$ cat src/rtl/alu_share_scheduler_if.sv
// Handshake bundle between two command requesters, the shared-ALU scheduler
// and the single tagged response consumer.
interface alu_share_scheduler_if #(
  parameter int WIDTH = 8
);
  logic             req0_valid;
  logic             req0_ready;
  logic [1:0]       req0_op;
  logic [WIDTH-1:0] req0_a;
  logic [WIDTH-1:0] req0_b;

  logic             req1_valid;
  logic             req1_ready;
  logic [1:0]       req1_op;
  logic [WIDTH-1:0] req1_a;
  logic [WIDTH-1:0] req1_b;

  logic             rsp_valid;
  logic             rsp_ready;
  logic             rsp_id;
  logic [WIDTH-1:0] rsp_y;
  logic             rsp_carry;

  // Scheduler side.
  modport slave (
    input  req0_valid, req0_op, req0_a, req0_b,
    output req0_ready,
    input  req1_valid, req1_op, req1_a, req1_b,
    output req1_ready,
    output rsp_valid, rsp_id, rsp_y, rsp_carry,
    input  rsp_ready
  );

  // Requester / consumer side.
  modport master (
    output req0_valid, req0_op, req0_a, req0_b,
    input  req0_ready,
    output req1_valid, req1_op, req1_a, req1_b,
    input  req1_ready,
    input  rsp_valid, rsp_id, rsp_y, rsp_carry,
    output rsp_ready
  );
endinterface

$ cat src/rtl/alu_share_scheduler.sv
// Round-robin sharing of one AND/OR/XOR/ADD unit between two requesters,
// one operation in flight, tagged result returned with backpressure.
module alu_share_scheduler #(
  parameter int WIDTH = 8,
  parameter int CNT_W = 8
) (
  input  logic                 clk,
  input  logic                 rst_n,
  alu_share_scheduler_if.slave bus,
  output logic                 busy,
  output logic [CNT_W-1:0]     done_cnt
);

  typedef enum logic [1:0] {
    IDLE = 2'd0,
    EXEC = 2'd1,
    RESP = 2'd2
  } state_t;

  typedef enum logic [1:0] {
    OP_AND = 2'b00,
    OP_OR  = 2'b01,
    OP_XOR = 2'b10,
    OP_ADD = 2'b11
  } op_t;

  state_t           state, state_nxt;
  op_t              op_q;
  logic [WIDTH-1:0] a_q, b_q;
  logic             last_grant;
  logic             rsp_id_q;
  logic [WIDTH-1:0] rsp_y_q;
  logic             rsp_carry_q;

  logic             grant_id;
  logic             accept;
  logic             rsp_fire;
  logic [WIDTH-1:0] exec_y;
  logic             exec_carry;
  logic [WIDTH:0]   sum;

  // A lone valid wins outright; under contention the requester not served last wins.
  always_comb begin
    // NOTE: every signal written in a combinational block gets a default first,
    // so no path leaves it unassigned and no latch is inferred.
    grant_id = 1'b0;
    if (bus.req0_valid && bus.req1_valid) grant_id = ~last_grant;
    else if (bus.req1_valid)              grant_id = 1'b1;
  end

  assign bus.req0_ready = (state == IDLE) && bus.req0_valid && !grant_id;
  assign bus.req1_ready = (state == IDLE) && bus.req1_valid &&  grant_id;
  assign accept         = bus.req0_ready || bus.req1_ready;
  assign rsp_fire       = (state == RESP) && bus.rsp_ready;

  assign bus.rsp_valid  = (state == RESP);
  assign bus.rsp_id     = rsp_id_q;
  assign bus.rsp_y      = rsp_y_q;
  assign bus.rsp_carry  = rsp_carry_q;
  assign busy           = (state != IDLE);

  always_ff @(posedge clk or negedge rst_n) begin
    if (!rst_n) state <= IDLE;
    else        state <= state_nxt;
  end

  always_comb begin
    state_nxt = state;
    unique case (state)
      IDLE:    if (accept)   state_nxt = EXEC;
      EXEC:                  state_nxt = RESP;
      RESP:    if (rsp_fire) state_nxt = IDLE;
      default:               state_nxt = IDLE;
    endcase
  end

  assign sum = {1'b0, a_q} + {1'b0, b_q};

  always_comb begin
    exec_y     = '0;
    exec_carry = 1'b0;
    unique case (op_q)
      OP_AND: exec_y = a_q & b_q;
      OP_OR:  exec_y = a_q | b_q;
      OP_XOR: exec_y = a_q ^ b_q;
      OP_ADD: {exec_carry, exec_y} = sum;
      default: ;
    endcase
  end

  always_ff @(posedge clk or negedge rst_n) begin
    if (!rst_n) begin
      op_q        <= OP_AND;
      a_q         <= '0;
      b_q         <= '0;
      last_grant  <= 1'b1;
      rsp_id_q    <= 1'b0;
      rsp_y_q     <= '0;
      rsp_carry_q <= 1'b0;
      done_cnt    <= '0;
    end else begin
      // NOTE: sequential state uses non-blocking assignments so every register
      // samples pre-edge values regardless of statement order.
      if (accept) begin
        op_q       <= op_t'(grant_id ? bus.req1_op : bus.req0_op);
        a_q        <= grant_id ? bus.req1_a : bus.req0_a;
        b_q        <= grant_id ? bus.req1_b : bus.req0_b;
        rsp_id_q   <= grant_id;
        last_grant <= grant_id;
      end
      // Result registers hold their value after the response is consumed.
      if (state == EXEC) begin
        rsp_y_q     <= exec_y;
        rsp_carry_q <= exec_carry;
      end
      if (rsp_fire) done_cnt <= done_cnt + CNT_W'(1);
    end
  end

endmodule

$ cat src/flat_wrapper.sv
// flat-port wrapper written by rule: the top's interface ports become plain ports
module alu_share_scheduler_flat 
#(
  parameter int WIDTH = 8,
  parameter int CNT_W = 8
)
  (clk, rst_n, busy, done_cnt, bus_req0_valid, bus_req0_op, bus_req0_a, bus_req0_b, bus_req0_ready, bus_req1_valid, bus_req1_op, bus_req1_a, bus_req1_b, bus_req1_ready, bus_rsp_valid, bus_rsp_id, bus_rsp_y, bus_rsp_carry, bus_rsp_ready);
  alu_share_scheduler_if #(.WIDTH(WIDTH)) bus_i ();
  input  logic clk;
  input  logic rst_n;
  output logic busy;
  output logic [CNT_W-1:0] done_cnt;
  input wire logic [$bits(bus_i.req0_valid)-1:0] bus_req0_valid;
  input wire logic [$bits(bus_i.req0_op)-1:0] bus_req0_op;
  input wire logic [$bits(bus_i.req0_a)-1:0] bus_req0_a;
  input wire logic [$bits(bus_i.req0_b)-1:0] bus_req0_b;
  output wire logic [$bits(bus_i.req0_ready)-1:0] bus_req0_ready;
  input wire logic [$bits(bus_i.req1_valid)-1:0] bus_req1_valid;
  input wire logic [$bits(bus_i.req1_op)-1:0] bus_req1_op;
  input wire logic [$bits(bus_i.req1_a)-1:0] bus_req1_a;
  input wire logic [$bits(bus_i.req1_b)-1:0] bus_req1_b;
  output wire logic [$bits(bus_i.req1_ready)-1:0] bus_req1_ready;
  output wire logic [$bits(bus_i.rsp_valid)-1:0] bus_rsp_valid;
  output wire logic [$bits(bus_i.rsp_id)-1:0] bus_rsp_id;
  output wire logic [$bits(bus_i.rsp_y)-1:0] bus_rsp_y;
  output wire logic [$bits(bus_i.rsp_carry)-1:0] bus_rsp_carry;
  input wire logic [$bits(bus_i.rsp_ready)-1:0] bus_rsp_ready;
  assign bus_i.req0_valid = bus_req0_valid;
  assign bus_i.req0_op = bus_req0_op;
  assign bus_i.req0_a = bus_req0_a;
  assign bus_i.req0_b = bus_req0_b;
  assign bus_req0_ready = bus_i.req0_ready;
  assign bus_i.req1_valid = bus_req1_valid;
  assign bus_i.req1_op = bus_req1_op;
  assign bus_i.req1_a = bus_req1_a;
  assign bus_i.req1_b = bus_req1_b;
  assign bus_req1_ready = bus_i.req1_ready;
  assign bus_rsp_valid = bus_i.rsp_valid;
  assign bus_rsp_id = bus_i.rsp_id;
  assign bus_rsp_y = bus_i.rsp_y;
  assign bus_rsp_carry = bus_i.rsp_carry;
  assign bus_i.rsp_ready = bus_rsp_ready;
  alu_share_scheduler #(.WIDTH(WIDTH), .CNT_W(CNT_W)) u_core (.clk(clk), .rst_n(rst_n), .bus(bus_i), .busy(busy), .done_cnt(done_cnt));
endmodule
$ cat config.mk
export PLATFORM = asap7
export DESIGN_NAME = alu_share_scheduler_flat
export DESIGN_NICKNAME = d
export VERILOG_FILES = /design/src/rtl/alu_share_scheduler_if.sv /design/src/rtl/alu_share_scheduler.sv /design/src/flat_wrapper.sv
export SDC_FILE = /design/constraint.sdc
export NUM_CORES = 1
export LEC_CHECK = 0
export BUFFER_PORTS_ARGS = -buffer_cell BUFx2_ASAP7_75t_R
export CORE_ASPECT_RATIO = 1.1
export CORE_MARGIN = 1
export CORE_UTILIZATION = 50
export CORNER = TC
export CTS_CLUSTER_DIAMETER = 30
export DETAILED_ROUTE_END_ITERATION = 8
export GPL_TIMING_DRIVEN = 1
export PLACE_DENSITY = 0.79
export SETUP_SLACK_MARGIN = 10.0
export SLEW_MARGIN = 25
export SYNTH_ARGS = -nofsm -noshare
export SYNTH_HDL_FRONTEND = slang
export SYNTH_SLANG_ARGS = --single-unit
export TNS_END_PERCENT = 20
$ cat constraint.sdc
# times in ps, capacitances in fF
create_clock -name clk -period 260 [get_ports clk]
set_input_delay 52 -clock clk [delete_from_list [all_inputs] [get_ports clk]]
set_output_delay 52 -clock clk [all_outputs]
set_load 1 [all_outputs]
; ---- Word-level counts from Yosys, hierarchy flattened
; Cells that the tools add are included.
[word_totals]
register_bits = 39
word_cells = 44
inputBits = 41
[op_classes]
n_reduce_logical = 12
eq_ne = 7
bitwise = 4
n_mux = 10
add_sub_neg = 2
[op_table]
columns = cell, count
row1 = 8-bit one-hot mux with 4 select lines, 1
row2 = 8-bit 2-to-1 mux, 2
row3 = 8-bit by 8-bit adder with 9-bit output, 1
row4 = "8-bit by 1-bit adder with 8-bit output, second input constant", 1
row5 = 8-bit bitwise AND, 1
row6 = 8-bit OR, 1
row7 = 8-bit XOR, 1
row8 = "2-bit equality test, second input constant", 3
row9 = 1-bit logical AND, 6
row10 = 2-bit 2-to-1 mux, 3
row11 = 2-bit one-hot mux with 3 select lines, 1
row12 = "2-bit by 1-bit equality test with 1-bit output, second input constant", 2
row13 = 2-bit zero test, 2
row14 = "2-bit by 1-bit != test with 1-bit output, second input constant", 2
row15 = 1-bit 2-to-1 mux, 3
row16 = 2-bit AND reduction, 1
row17 = 2-bit nonzero test, 1
row18 = 1-bit zero test, 1
row19 = 1-bit logical OR, 1
row20 = 1-bit inverter, 1

; ---- Depth between registers and ports, before layout
; Gate-level depths: netlist of run 1.
[depth]
word_depth = 7
mapped_depth = 7
mapped_depth_nobuf = 5

; ---- Worst setup path before layout of run 1
; No wires, ideal clock.
[synth_timing]
path_type = register to register
startpoint = register u_core.state[0]
endpoint = register u_core.done_cnt[7]
setup_time_ps = 24.6
path_slack_ps = -7.1
period_less_slack_ps = 267.1
n_path_buf = 0
t_arrival_ps = 242.4
stages_incl_launch_ff = 6
cell_sequence = DFFASRHQNx1 INVx1 OR5x1 OR4x1 OR3x1 XNOR2x1
[synth_via]
elab_chain_cells = 2
[synth_rtl]
columns = element, line_no
row1 = "start, declared", alu_share_scheduler.sv:27  ; state_t state, state_nxt;
row2 = "start signal, assigned", alu_share_scheduler.sv:64  ; else state <= state_nxt;
row3 = 2-bit equality test, alu_share_scheduler.sv:54  ; assign rsp_fire = (state == RESP) && bus.rsp_ready;
row4 = 1-bit logical AND, alu_share_scheduler.sv:54
row5 = "end signal, assigned", alu_share_scheduler.sv:116  ; if (rsp_fire) done_cnt <= done_cnt + CNT_W'(1);
row6 = "end, declared", alu_share_scheduler.sv:11  ; output logic [CNT_W-1:0] done_cnt
; No other way between the ends.
; A chain may end at the register's enable or synchronous reset.

; ---- Worst setup path in the final report of run 1
[layout_timing]
startpoint = register u_core.state[0]
endpoint = register u_core.done_cnt[6]
; Same word-level chain as after synthesis.

==> metrics.txt, run 1 <==
M2 wire length=255 µm; Final GP Congestion=0.5598; DRT Pass-1 Iters=4; most instantiated library cell after synthesis=INVx1; worst path arrival time=301 ps; Die Height=11.21 µm; share of cells above drive strength 1=43.93%; Period minus WS final=258.5 ps; WL/cell=1.444 µm; Synth warnings=1; register area=14.78 µm²; post-route setup TNS=0 ps; Rows=33; synthesized area=38.54 µm²; dominant cells by area after synthesis=DFFASRHQNx1 (38%), OA211x2 (6.4%), AOI21x1 (5.8%), NAND2x1 (5.7%), INVx1 (5.2%); largest net degree at the start of global routing=40; R2R cell count=7; clock tree buffer depth=2; first-pass GRT wire length=1.151 mm; Port Buffers=62; crit-path cells=BUFx3, INVx2, OR5x1, OR4x1, BUFx3, OAI21x1, AND2x2; Max Cap Viol=0; CTS tree=built; hold_buf cts=0; CP max stage delay=68 ps; Root Buffer=BUFx2; Total GRT Usage=7.442%; most frequent CP cell=BUFx3; # H-tree levels=2; post-synth top area cell=DFFASRHQNx1; number of distinct library cells after synthesis=34; HPWL after detailed placement=555 µm; Total Wirelength=690 µm; status=completed; Slew headroom=46.87%; Final Hold Fails=0; CTS clk-pin slew, worst paths=37 ps; Placeable Area=74.10 µm²; Worst-Skew Late Latency=54 ps; clock sinks=39; Num CTS Buffers=5; Post-synth top cells=INVx1 (46), DFFASRHQNx1 (39), NAND2x1 (25); Hold WC Path Type=in -> async; CP Depth=7; die width=10.37 µm; Worst Path Class, Setup=reg -> reg; worst vdd ir=0.007039 V; Worst Max-Slew Pin Slew=170.0 ps; M4 WL=71 µm; synthesis-to-finish area growth=29.17%; Gate Count Post-Synth=286; post-synthesis area per instance=0.1347 µm²; critical path's slowest cell=DFFASRHQNx1; Die Area=116.2 µm²; Final Setup Violations=0; PD cells=29080 nW/µm²; asr flop ratio synth=100.0%; # diodes=0; f_max=3868 MHz; top cell type's share of synthesized area=38.37%; global route overflow=0; Top Family by Delay on Critical Path=simple AND/OR/NAND/NOR gates; initial DRC count=69; Main synth FF type=DFFASRHQNx1; vias in the first global route=2792; WL M3=335 µm; multi-input logic area=20.44 µm²; Crit Path Max Fanout=3; via count=2905; fin util=67.18%; worst path bufs/invs=3; drc violations=0; max-slew violation count=0; Tcrit/Tclk final=99.42%; drt via density=6.077; Setup crit end kind=flip-flop; nets=452; WP data required=302 ps; Pwr Total=1448 µW; Setup Skew=5.218 ps; RSZ-0062 raised after global routing=yes; Leak=0.03449 µW; Initial Utilization=52.01%; Antenna Violating Nets Remaining=0; layout filler cell count=422; Yosys reg bits=39; register area share after synthesis=38.37%; Critical Path Start Type=flip-flop; I/O pin total=63
==> cells by family (layout without fill, tap and decap cells) <==
kind of cell,after synthesis,after routing,synth area share [%]
compound gates,82,82,25.24
xor+xnor,15,15,6.281
fa+ha+maj,8,8,2.724
buf+inv,65,153,9.081
flops,39,39,38.37
other cells,1,39,0.1135
simple gates,76,76,18.20
==> area by class of cell <==
cell class / instances / area share [%]
clock buffers: 7 / 1.494
clock inverters: 1 / 0.1465
inverters: 47 / 4.247
multi-input cells: 181 / 41.07
flip-flops and latches: 39 / 29.70
well taps: 66 / 3.866
tie cells: 39 / 3.427
repair buffers: 98 / 16.05
==> path summary, 6_finish.rpt <==
path	to	slack [ps]	start
setup reg to reg	u_core.done_cnt[6]$_DFFE_PN0P_	1	u_core.state[0]$_DFFE_PN0P_
min in group clk	u_core.state[1]$_DFFE_PN0P_	24	bus_rsp_ready
hold reg to reg	u_core.bus.rsp_y[1]$_DFFE_PN0P_	54	u_core.bus.rsp_y[1]$_DFFE_PN0P_
hold / removal	u_core.bus.rsp_id$_DFFE_PN0P_	22	rst_n
max in group asynchronous	u_core.last_grant$_DFFE_PN1P_	166	rst_n
setup / recovery	u_core.done_cnt[6]$_DFFE_PN0P_	1	u_core.state[0]$_DFFE_PN0P_
==> sequential cells by signal, summed over array words and instances, names as in the netlist <==
register and count:
u_core.done_cnt 8, u_core.bus.rsp_y 8, u_core.op_q 2, u_core.b_q 8, u_core.state 2, u_core.a_q 8, u_core.bus.rsp_carry 1, u_core.last_grant 1
u_core.bus.rsp_id 1
==> cell usage in the layout (no fill, tap or decap), drive strengths merged, types with 7 or more instances in the layout <==
master,count
AND2,10
AND3,7
AO21,8
AOI21,19
BUF,105
DFFASRHQN,39
INV,48
MAJ,8
NAND2,25
OA21,10
OA211,21
OAI21,11
OR3,11
TIEHI,39
XNOR2,10
==> layer usage <==
layer,GRT usage (%),share of wire [%],vias to the layer above
M3,14.82,49,147
M5,2.526,4.1,0
M7,0,0,-
M4,3.235,10,34
M2,15.84,37,1549
M6,0,0,0
M1,-,-,1175
==> where the power goes <==
| group | leakage (µW) | internal (µW) | total [µW] | switching (µW) |
|---|---|---|---|---|
| combinational | 0.0264 | 506 | 945 | 439 |
| sequential | 0.00712 | 315 | 394 | 79.1 |
| clock | 0.000964 | 50.1 | 108 | 58.4 |
| total | 0.0345 | 871 | 1450 | 577 |
==> per-stage QoR <==
stage	worst slack, ps	hold WS (ps)	instances	area, µm²
finish	1.497	22.14	478	49.78
global route	-5.374	22.00	478	49.78
CTS	0.7435	23.14	477	49.43
detailed placement	3.083	57.25	463	47.95
global placement	6.446	56.70	463	47.95
floorplan	-1.366	25.33	324	40.21
==> worst reg2reg max path, delay by kind of cell (launching register included) <==
kind,cells,stage delay (ps)
simple gates,3,111
flops,1,68
buf+inv,3,58
compound gates,1,11
==> what timing repair did <==
item	CTS	global route
gates resized for setup	3	7
endpoints found under the setup margin	9	13
hold endpoints to repair	0	0
pin swaps	2	11
setup buffers	6	1
Note: power is estimated with default switching activity, not from simulation.
==> inputs of run 2 (changes only) <==
==> constraint.sdc (replaced) <==
# times in ps, capacitances in fF
create_clock -name clk -period 260 [get_ports clk]
set_input_delay 52 -clock clk [delete_from_list [all_inputs] [get_ports clk]]
set_output_delay 52 -clock clk [all_outputs]
set_load 0.5 [all_outputs]
==> run 2 against run 1 <==
  * Die area stayed put
  * Setup slack hardly changed
  * Sequential power hardly changed
  * Clock-buffer cell count stayed put
  * Cell count is 0.21% lower
  * Routed wire length is 0.43% lower
  * Combinational power is 1% lower
  * Largest power group unchanged
  * Highest routed layer unchanged
==> metrics.txt, run 2 (synthesis gave the netlist of run 1 again) <==
status=completed; Worst Max-Slew Pin Slew=170.4 ps; Placeable Area=74.10 µm²; RSZ-0062 raised after global routing=yes; Worst Path Class, Setup=reg -> reg; Setup Skew=4.770 ps; Pint=867.9 µW; CTS clk-pin slew, worst paths=36 ps; share of power burned in combinational logic=65.0%; # diodes=0; Seq pwr share=27.5%; Clock power frac=7.5%; register area=14.78 µm²; placed cells=463; PnR worst setup slack=1.497 ps; Crit Path Max Fanout=3; drc violations=0; Final Hold Fails=0; Initial Utilization=52.01%; PD cells=28880 nW/µm²; Leak=0.03430 µW; Tcrit/Tclk final=99.42%; worst path arrival time=301 ps; DRT Pass-1 Iters=4; Antenna Violating Nets Remaining=0; I/O pin total=63; Total Wirelength=687 µm; Worst-Skew Late Latency=54 ps; Non-Filler Instances=477; via count=2912; post-route setup TNS=0 ps; largest net degree at the start of global routing=40; CTS tree=built; Hold WC Path Type=in -> async; Total GRT Usage=7.442%; Die Height=11.21 µm; most common cell after layout, fill and taps aside=BUFx2; WP data required=302 ps; clock sinks=39; WL/cell=1.440 µm; multi-input logic area=20.44 µm²; first-pass GRT wire length=1.151 mm; Num CTS Buffers=5; share of cells above drive strength 1=43.80%; drt via density=6.105; fin util=67.04%; vias in the first global route=2792; max-slew violation count=0; Rows=33; synthesis-to-finish area growth=28.91%; Port Buffers=62; layout filler cell count=421; initial DRC count=88; worst slack, placed=3.083 ps; Final GP Congestion=0.5598; global route overflow=0; Reg2Reg Setup Slack=1 ps; # H-tree levels=2; worst vdd ir=0.007003 V; hold_buf cts=0; Root Buffer=BUFx2; switching share of power=39.51%; f_max=3868 MHz; HPWL after detailed placement=555 µm; most frequent cells in the layout=BUFx2 (66), INVx1 (44), DFFASRHQNx1 (39), TIEHIx1 (39), BUFx3 (31); Slew headroom=46.74%; die width=10.37 µm; Period minus WS final=258.5 ps; Final Setup Violations=0; Switching Power=566.9 µW; Setup crit end kind=flip-flop; Max Cap Viol=0; clock tree buffer depth=2; nets=451; Die Area=116.2 µm²; Critical Path Start Type=flip-flop
[run 2: cell count changes in the layout (fill, tap and decap cells not counted), sizes merged]
cell | before | now
BUF | 105 | 104
[run 2: path summary, 6_finish.rpt]
| kind | end | from | cells past startpoint |
|---|---|---|---|
| worst max-delay path | u_core.done_cnt[6]$_DFFE_PN0P_ | u_core.state[0]$_DFFE_PN0P_ | 7 |
| min in group clk | u_core.state[1]$_DFFE_PN0P_ | bus_rsp_ready | 3 |
| worst min register to register | u_core.bus.rsp_y[1]$_DFFE_PN0P_ | u_core.bus.rsp_y[1]$_DFFE_PN0P_ | 1 |
| max in group asynchronous | u_core.last_grant$_DFFE_PN1P_ | rst_n | 1 |
| worst min-delay path | u_core.bus.rsp_id$_DFFE_PN0P_ | rst_n | 1 |
| worst max register to register | u_core.done_cnt[6]$_DFFE_PN0P_ | u_core.state[0]$_DFFE_PN0P_ | 7 |
[run 2: final cells by class]
| cell class | count | share of cell area (%) |
|---|---|---|
| timing repair buffer | 97 | 15.88 |
| inverter | 47 | 4.256 |
| sequential | 39 | 29.76 |
| clock inverter | 1 | 0.1468 |
| multi-input combinational | 181 | 41.15 |
| tap | 66 | 3.874 |
| clock buffer | 7 | 1.497 |
| tie | 39 | 3.434 |
[run 2: power groups by stage]
stage	registers [µW]	logic [µW]	clock network, µW
global route	402	973	115
detailed placement	404	892	0
floorplan	391	707	0
CTS	394	922	109
global placement	401	880	0
finish	394	932	108
[run 2: per-stage QoR]
| step | power (µW) | hold WS, ps | cell area, µm² |
|---|---|---|---|
| after global placement | 1281 | 56.70 | 47.95 |
| final | 1435 | 22.75 | 49.67 |
| after global routing | 1490 | 21.47 | 49.67 |
| after detailed placement | 1295 | 57.25 | 47.95 |
| after CTS | 1426 | 23.14 | 49.41 |
| after floorplan | 1097 | 25.33 | 40.21 |
[run 2: layer usage]
| metal | GRT usage (%) | part of all wire (%) | wire length [µm] | vias up |
|---|---|---|---|---|
| M1 | - | - | - | 1173 |
| M2 | 15.84 | 38 | 258 | 1556 |
| M3 | 14.82 | 48 | 330 | 149 |
| M4 | 3.235 | 9.9 | 68 | 34 |
| M5 | 2.526 | 4.1 | 28 | 0 |
| M6 | 0 | 0 | 0 | 0 |
| M7 | 0 | 0 | 0 | - |
[run 2: critical path, cell delays in order (launching register included)]
cell and delay [ps]:
DFFASRHQNx1 68, BUFx3 26, INVx2 8, OR5x1 44, OR4x1 45, BUFx3 23, OAI21x1 11, AND2x2 22
[run 2: what timing repair did]
action	CTS	global route
endpoints found under the setup margin	9	13
pin swaps	2	10
gates resized for setup	2	7
gates cloned	0	0
setup buffers	6	0
==> inputs of run 3 (changes only) <==
--- a/config.mk
+++ b/config.mk
@@ -8,12 +8,12 @@
 export BUFFER_PORTS_ARGS = -buffer_cell BUFx2_ASAP7_75t_R
 export CORE_ASPECT_RATIO = 1.1
 export CORE_MARGIN = 1
-export CORE_UTILIZATION = 50
+export CORE_UTILIZATION = 35
 export CORNER = TC
 export CTS_CLUSTER_DIAMETER = 30
 export DETAILED_ROUTE_END_ITERATION = 8
 export GPL_TIMING_DRIVEN = 1
-export PLACE_DENSITY = 0.79
+export PLACE_DENSITY = 0.6
 export SETUP_SLACK_MARGIN = 10.0
 export SLEW_MARGIN = 25
 export SYNTH_ARGS = -nofsm -noshare
==> run 3 against run 2 <==
  * Clock skew fell by 0.99 ps
  * Die area rose by 34%
  * Via count fell by 1.3%
  * Hold slack got worse by 11 ps
  * Combinational power rose by 3.4%
  * Setup slack improved by 0.14 ps
  * Clock power fell by 10%
  * Global-route usage fell by 1.3 points
  * First-iteration DRC count fell by 55%
  * Highest routed layer unchanged
  * Power rose by 1.7%
==> metrics.txt, run 3 (synthesis gave the netlist of run 1 again) <==
Leak=0.03604 µW; largest net degree at the start of global routing=29; vias in the first global route=2833; Period minus WS final=258.4 ps; Max Cap Viol=0; WL/cell=1.502 µm; Setup crit end kind=output pin; f_max=3871 MHz; critical path's slowest cell=DFFASRHQNx1; fin util=47.83%; clock sinks=39; max-slew violation count=0; Worst-Skew Late Latency=57 ps; first-pass GRT wire length=1.259 mm; DRT Pass-1 Iters=3; CP max stage delay=65 ps; worst slack, placed=4.448 ps; Initial Utilization=35.91%; Num CTS Buffers=5; most frequent CP cell=BUFx6f; hold_buf cts=0; register area=14.78 µm²; Total GRT Usage=6.111%; most frequent cells in the layout=BUFx2 (60), BUFx3 (45), INVx1 (43); share of cells above drive strength 1=45.75%; Pwr Total=1460 µW; # H-tree levels=2; nets=465; initial DRC count=40; global route overflow=0; Setup Skew=3.778 ps; via count=2874; drt via density=5.702; Antenna Violating Nets Remaining=0; post-route setup TNS=0 ps; worst path arrival time=206 ps; clock tree buffer depth=2; Total Wirelength=757 µm; Rows=40; Tcrit/Tclk final=99.37%; Area after DPL=49.24 µm²; Final Hold Fails=0; PD cells=28440 nW/µm²; crit-path cells=OA21x2, BUFx6f, AND2x4, BUFx6f; CTS tree=built; Worst Path Class, Setup=reg -> out; Port Buffers=62; # diodes=0; RSZ-0062 raised after global routing=yes; most common cell after layout, fill and taps aside=BUFx2; layout filler cell count=588; multi-input logic area=20.44 µm²; I/O pin total=63; drc violations=0; PnR worst setup slack=1.637 ps; Critical Path Start Type=flip-flop; Die Height=13.00 µm; status=completed; Placeable Area=107.3 µm²; Final Setup Violations=0; Root Buffer=BUFx4; CTS clk-pin slew, worst paths=24 ps; HPWL after detailed placement=632.9 µm; WP data required=208 ps; Slew headroom=62.76%; worst vdd ir=0.008344 V; synthesis-to-finish area growth=33.18%; Crit Path Max Fanout=3; Die Area=156.1 µm²; Hold WC Path Type=in -> async; Worst Max-Slew Pin Slew=119.2 ps; Finished Cell Area=51.32 µm²; die width=12.00 µm; Final GP Congestion=0.5298
[run 3: changes by cell type in the layout (fill, tap and decap cells not counted), sizes merged]
cell and delta:
BUF +13
[run 3: report_power, final]
part / switching (µW) / internal, µW
Clock: 56.6 / 40.3
Sequential: 82.4 / 316
Combinational: 435 / 529
[run 3: what timing repair did]
action,CTS,global route
gates cloned,0,0
pin swaps,3,22
setup buffers,7,3
setup endpoints to repair,9,13
resized for setup,7,9
[run 3: worst max-delay path: cells and delay by family, from the launching register on]
family,cells,cell delay (ps)
flip-flops,1,65
buffers and inverters,2,34
AO/OA/AOI/OAI,1,31
AND/OR/NAND/NOR,1,19
[run 3: layout make-up]
| cell class | instances | area share (%) |
|---|---|---|
| inverter | 47 | 4.176 |
| tie | 39 | 3.324 |
| tap | 80 | 4.545 |
| timing repair buffer | 111 | 18.04 |
| clock buffer | 6 | 1.136 |
| clock inverter | 1 | 0.1420 |
| sequential | 39 | 28.81 |
| multi-input combinational | 181 | 39.83 |
[run 3: path summary, 6_finish.rpt]
path	startpoint	to	slack [ps]	cells after the start
worst max-delay path	u_core.last_grant$_DFFE_PN1P_	bus_req1_ready	2	4
worst min-delay path	rst_n	u_core.done_cnt[0]$_DFFE_PN0P_	12	1
worst max register to register	u_core.state[0]$_DFFE_PN0P_	u_core.done_cnt[6]$_DFFE_PN0P_	2	7
worst min register to register	u_core.bus.rsp_y[1]$_DFFE_PN0P_	u_core.bus.rsp_y[1]$_DFFE_PN0P_	58	1
max in group asynchronous	rst_n	u_core.b_q[3]$_DFFE_PN0P_	177	2
min in group clk	bus_rsp_ready	u_core.state[1]$_DFFE_PN0P_	24	3
[run 3: stage by stage]
stage	hold slack, ps	instances
after floorplan	25.33	324
after detailed placement	59.13	487
after global routing	12.14	504
final	11.80	504
after global placement	57.37	487
after CTS	13.12	501
[run 3: routing by layer]
layer | routed length (µm) | track usage, % | vias up | part of all wire (%)
M5 | 17 | 1.260 | 0 | 2.2
M1 | - | - | 1201 | -
M2 | 317 | 13.26 | 1547 | 42
M6 | 0 | 0 | 0 | 0
M7 | 0 | 0 | - | 0
M4 | 60 | 2.967 | 24 | 7.9
M3 | 361 | 12.36 | 102 | 48
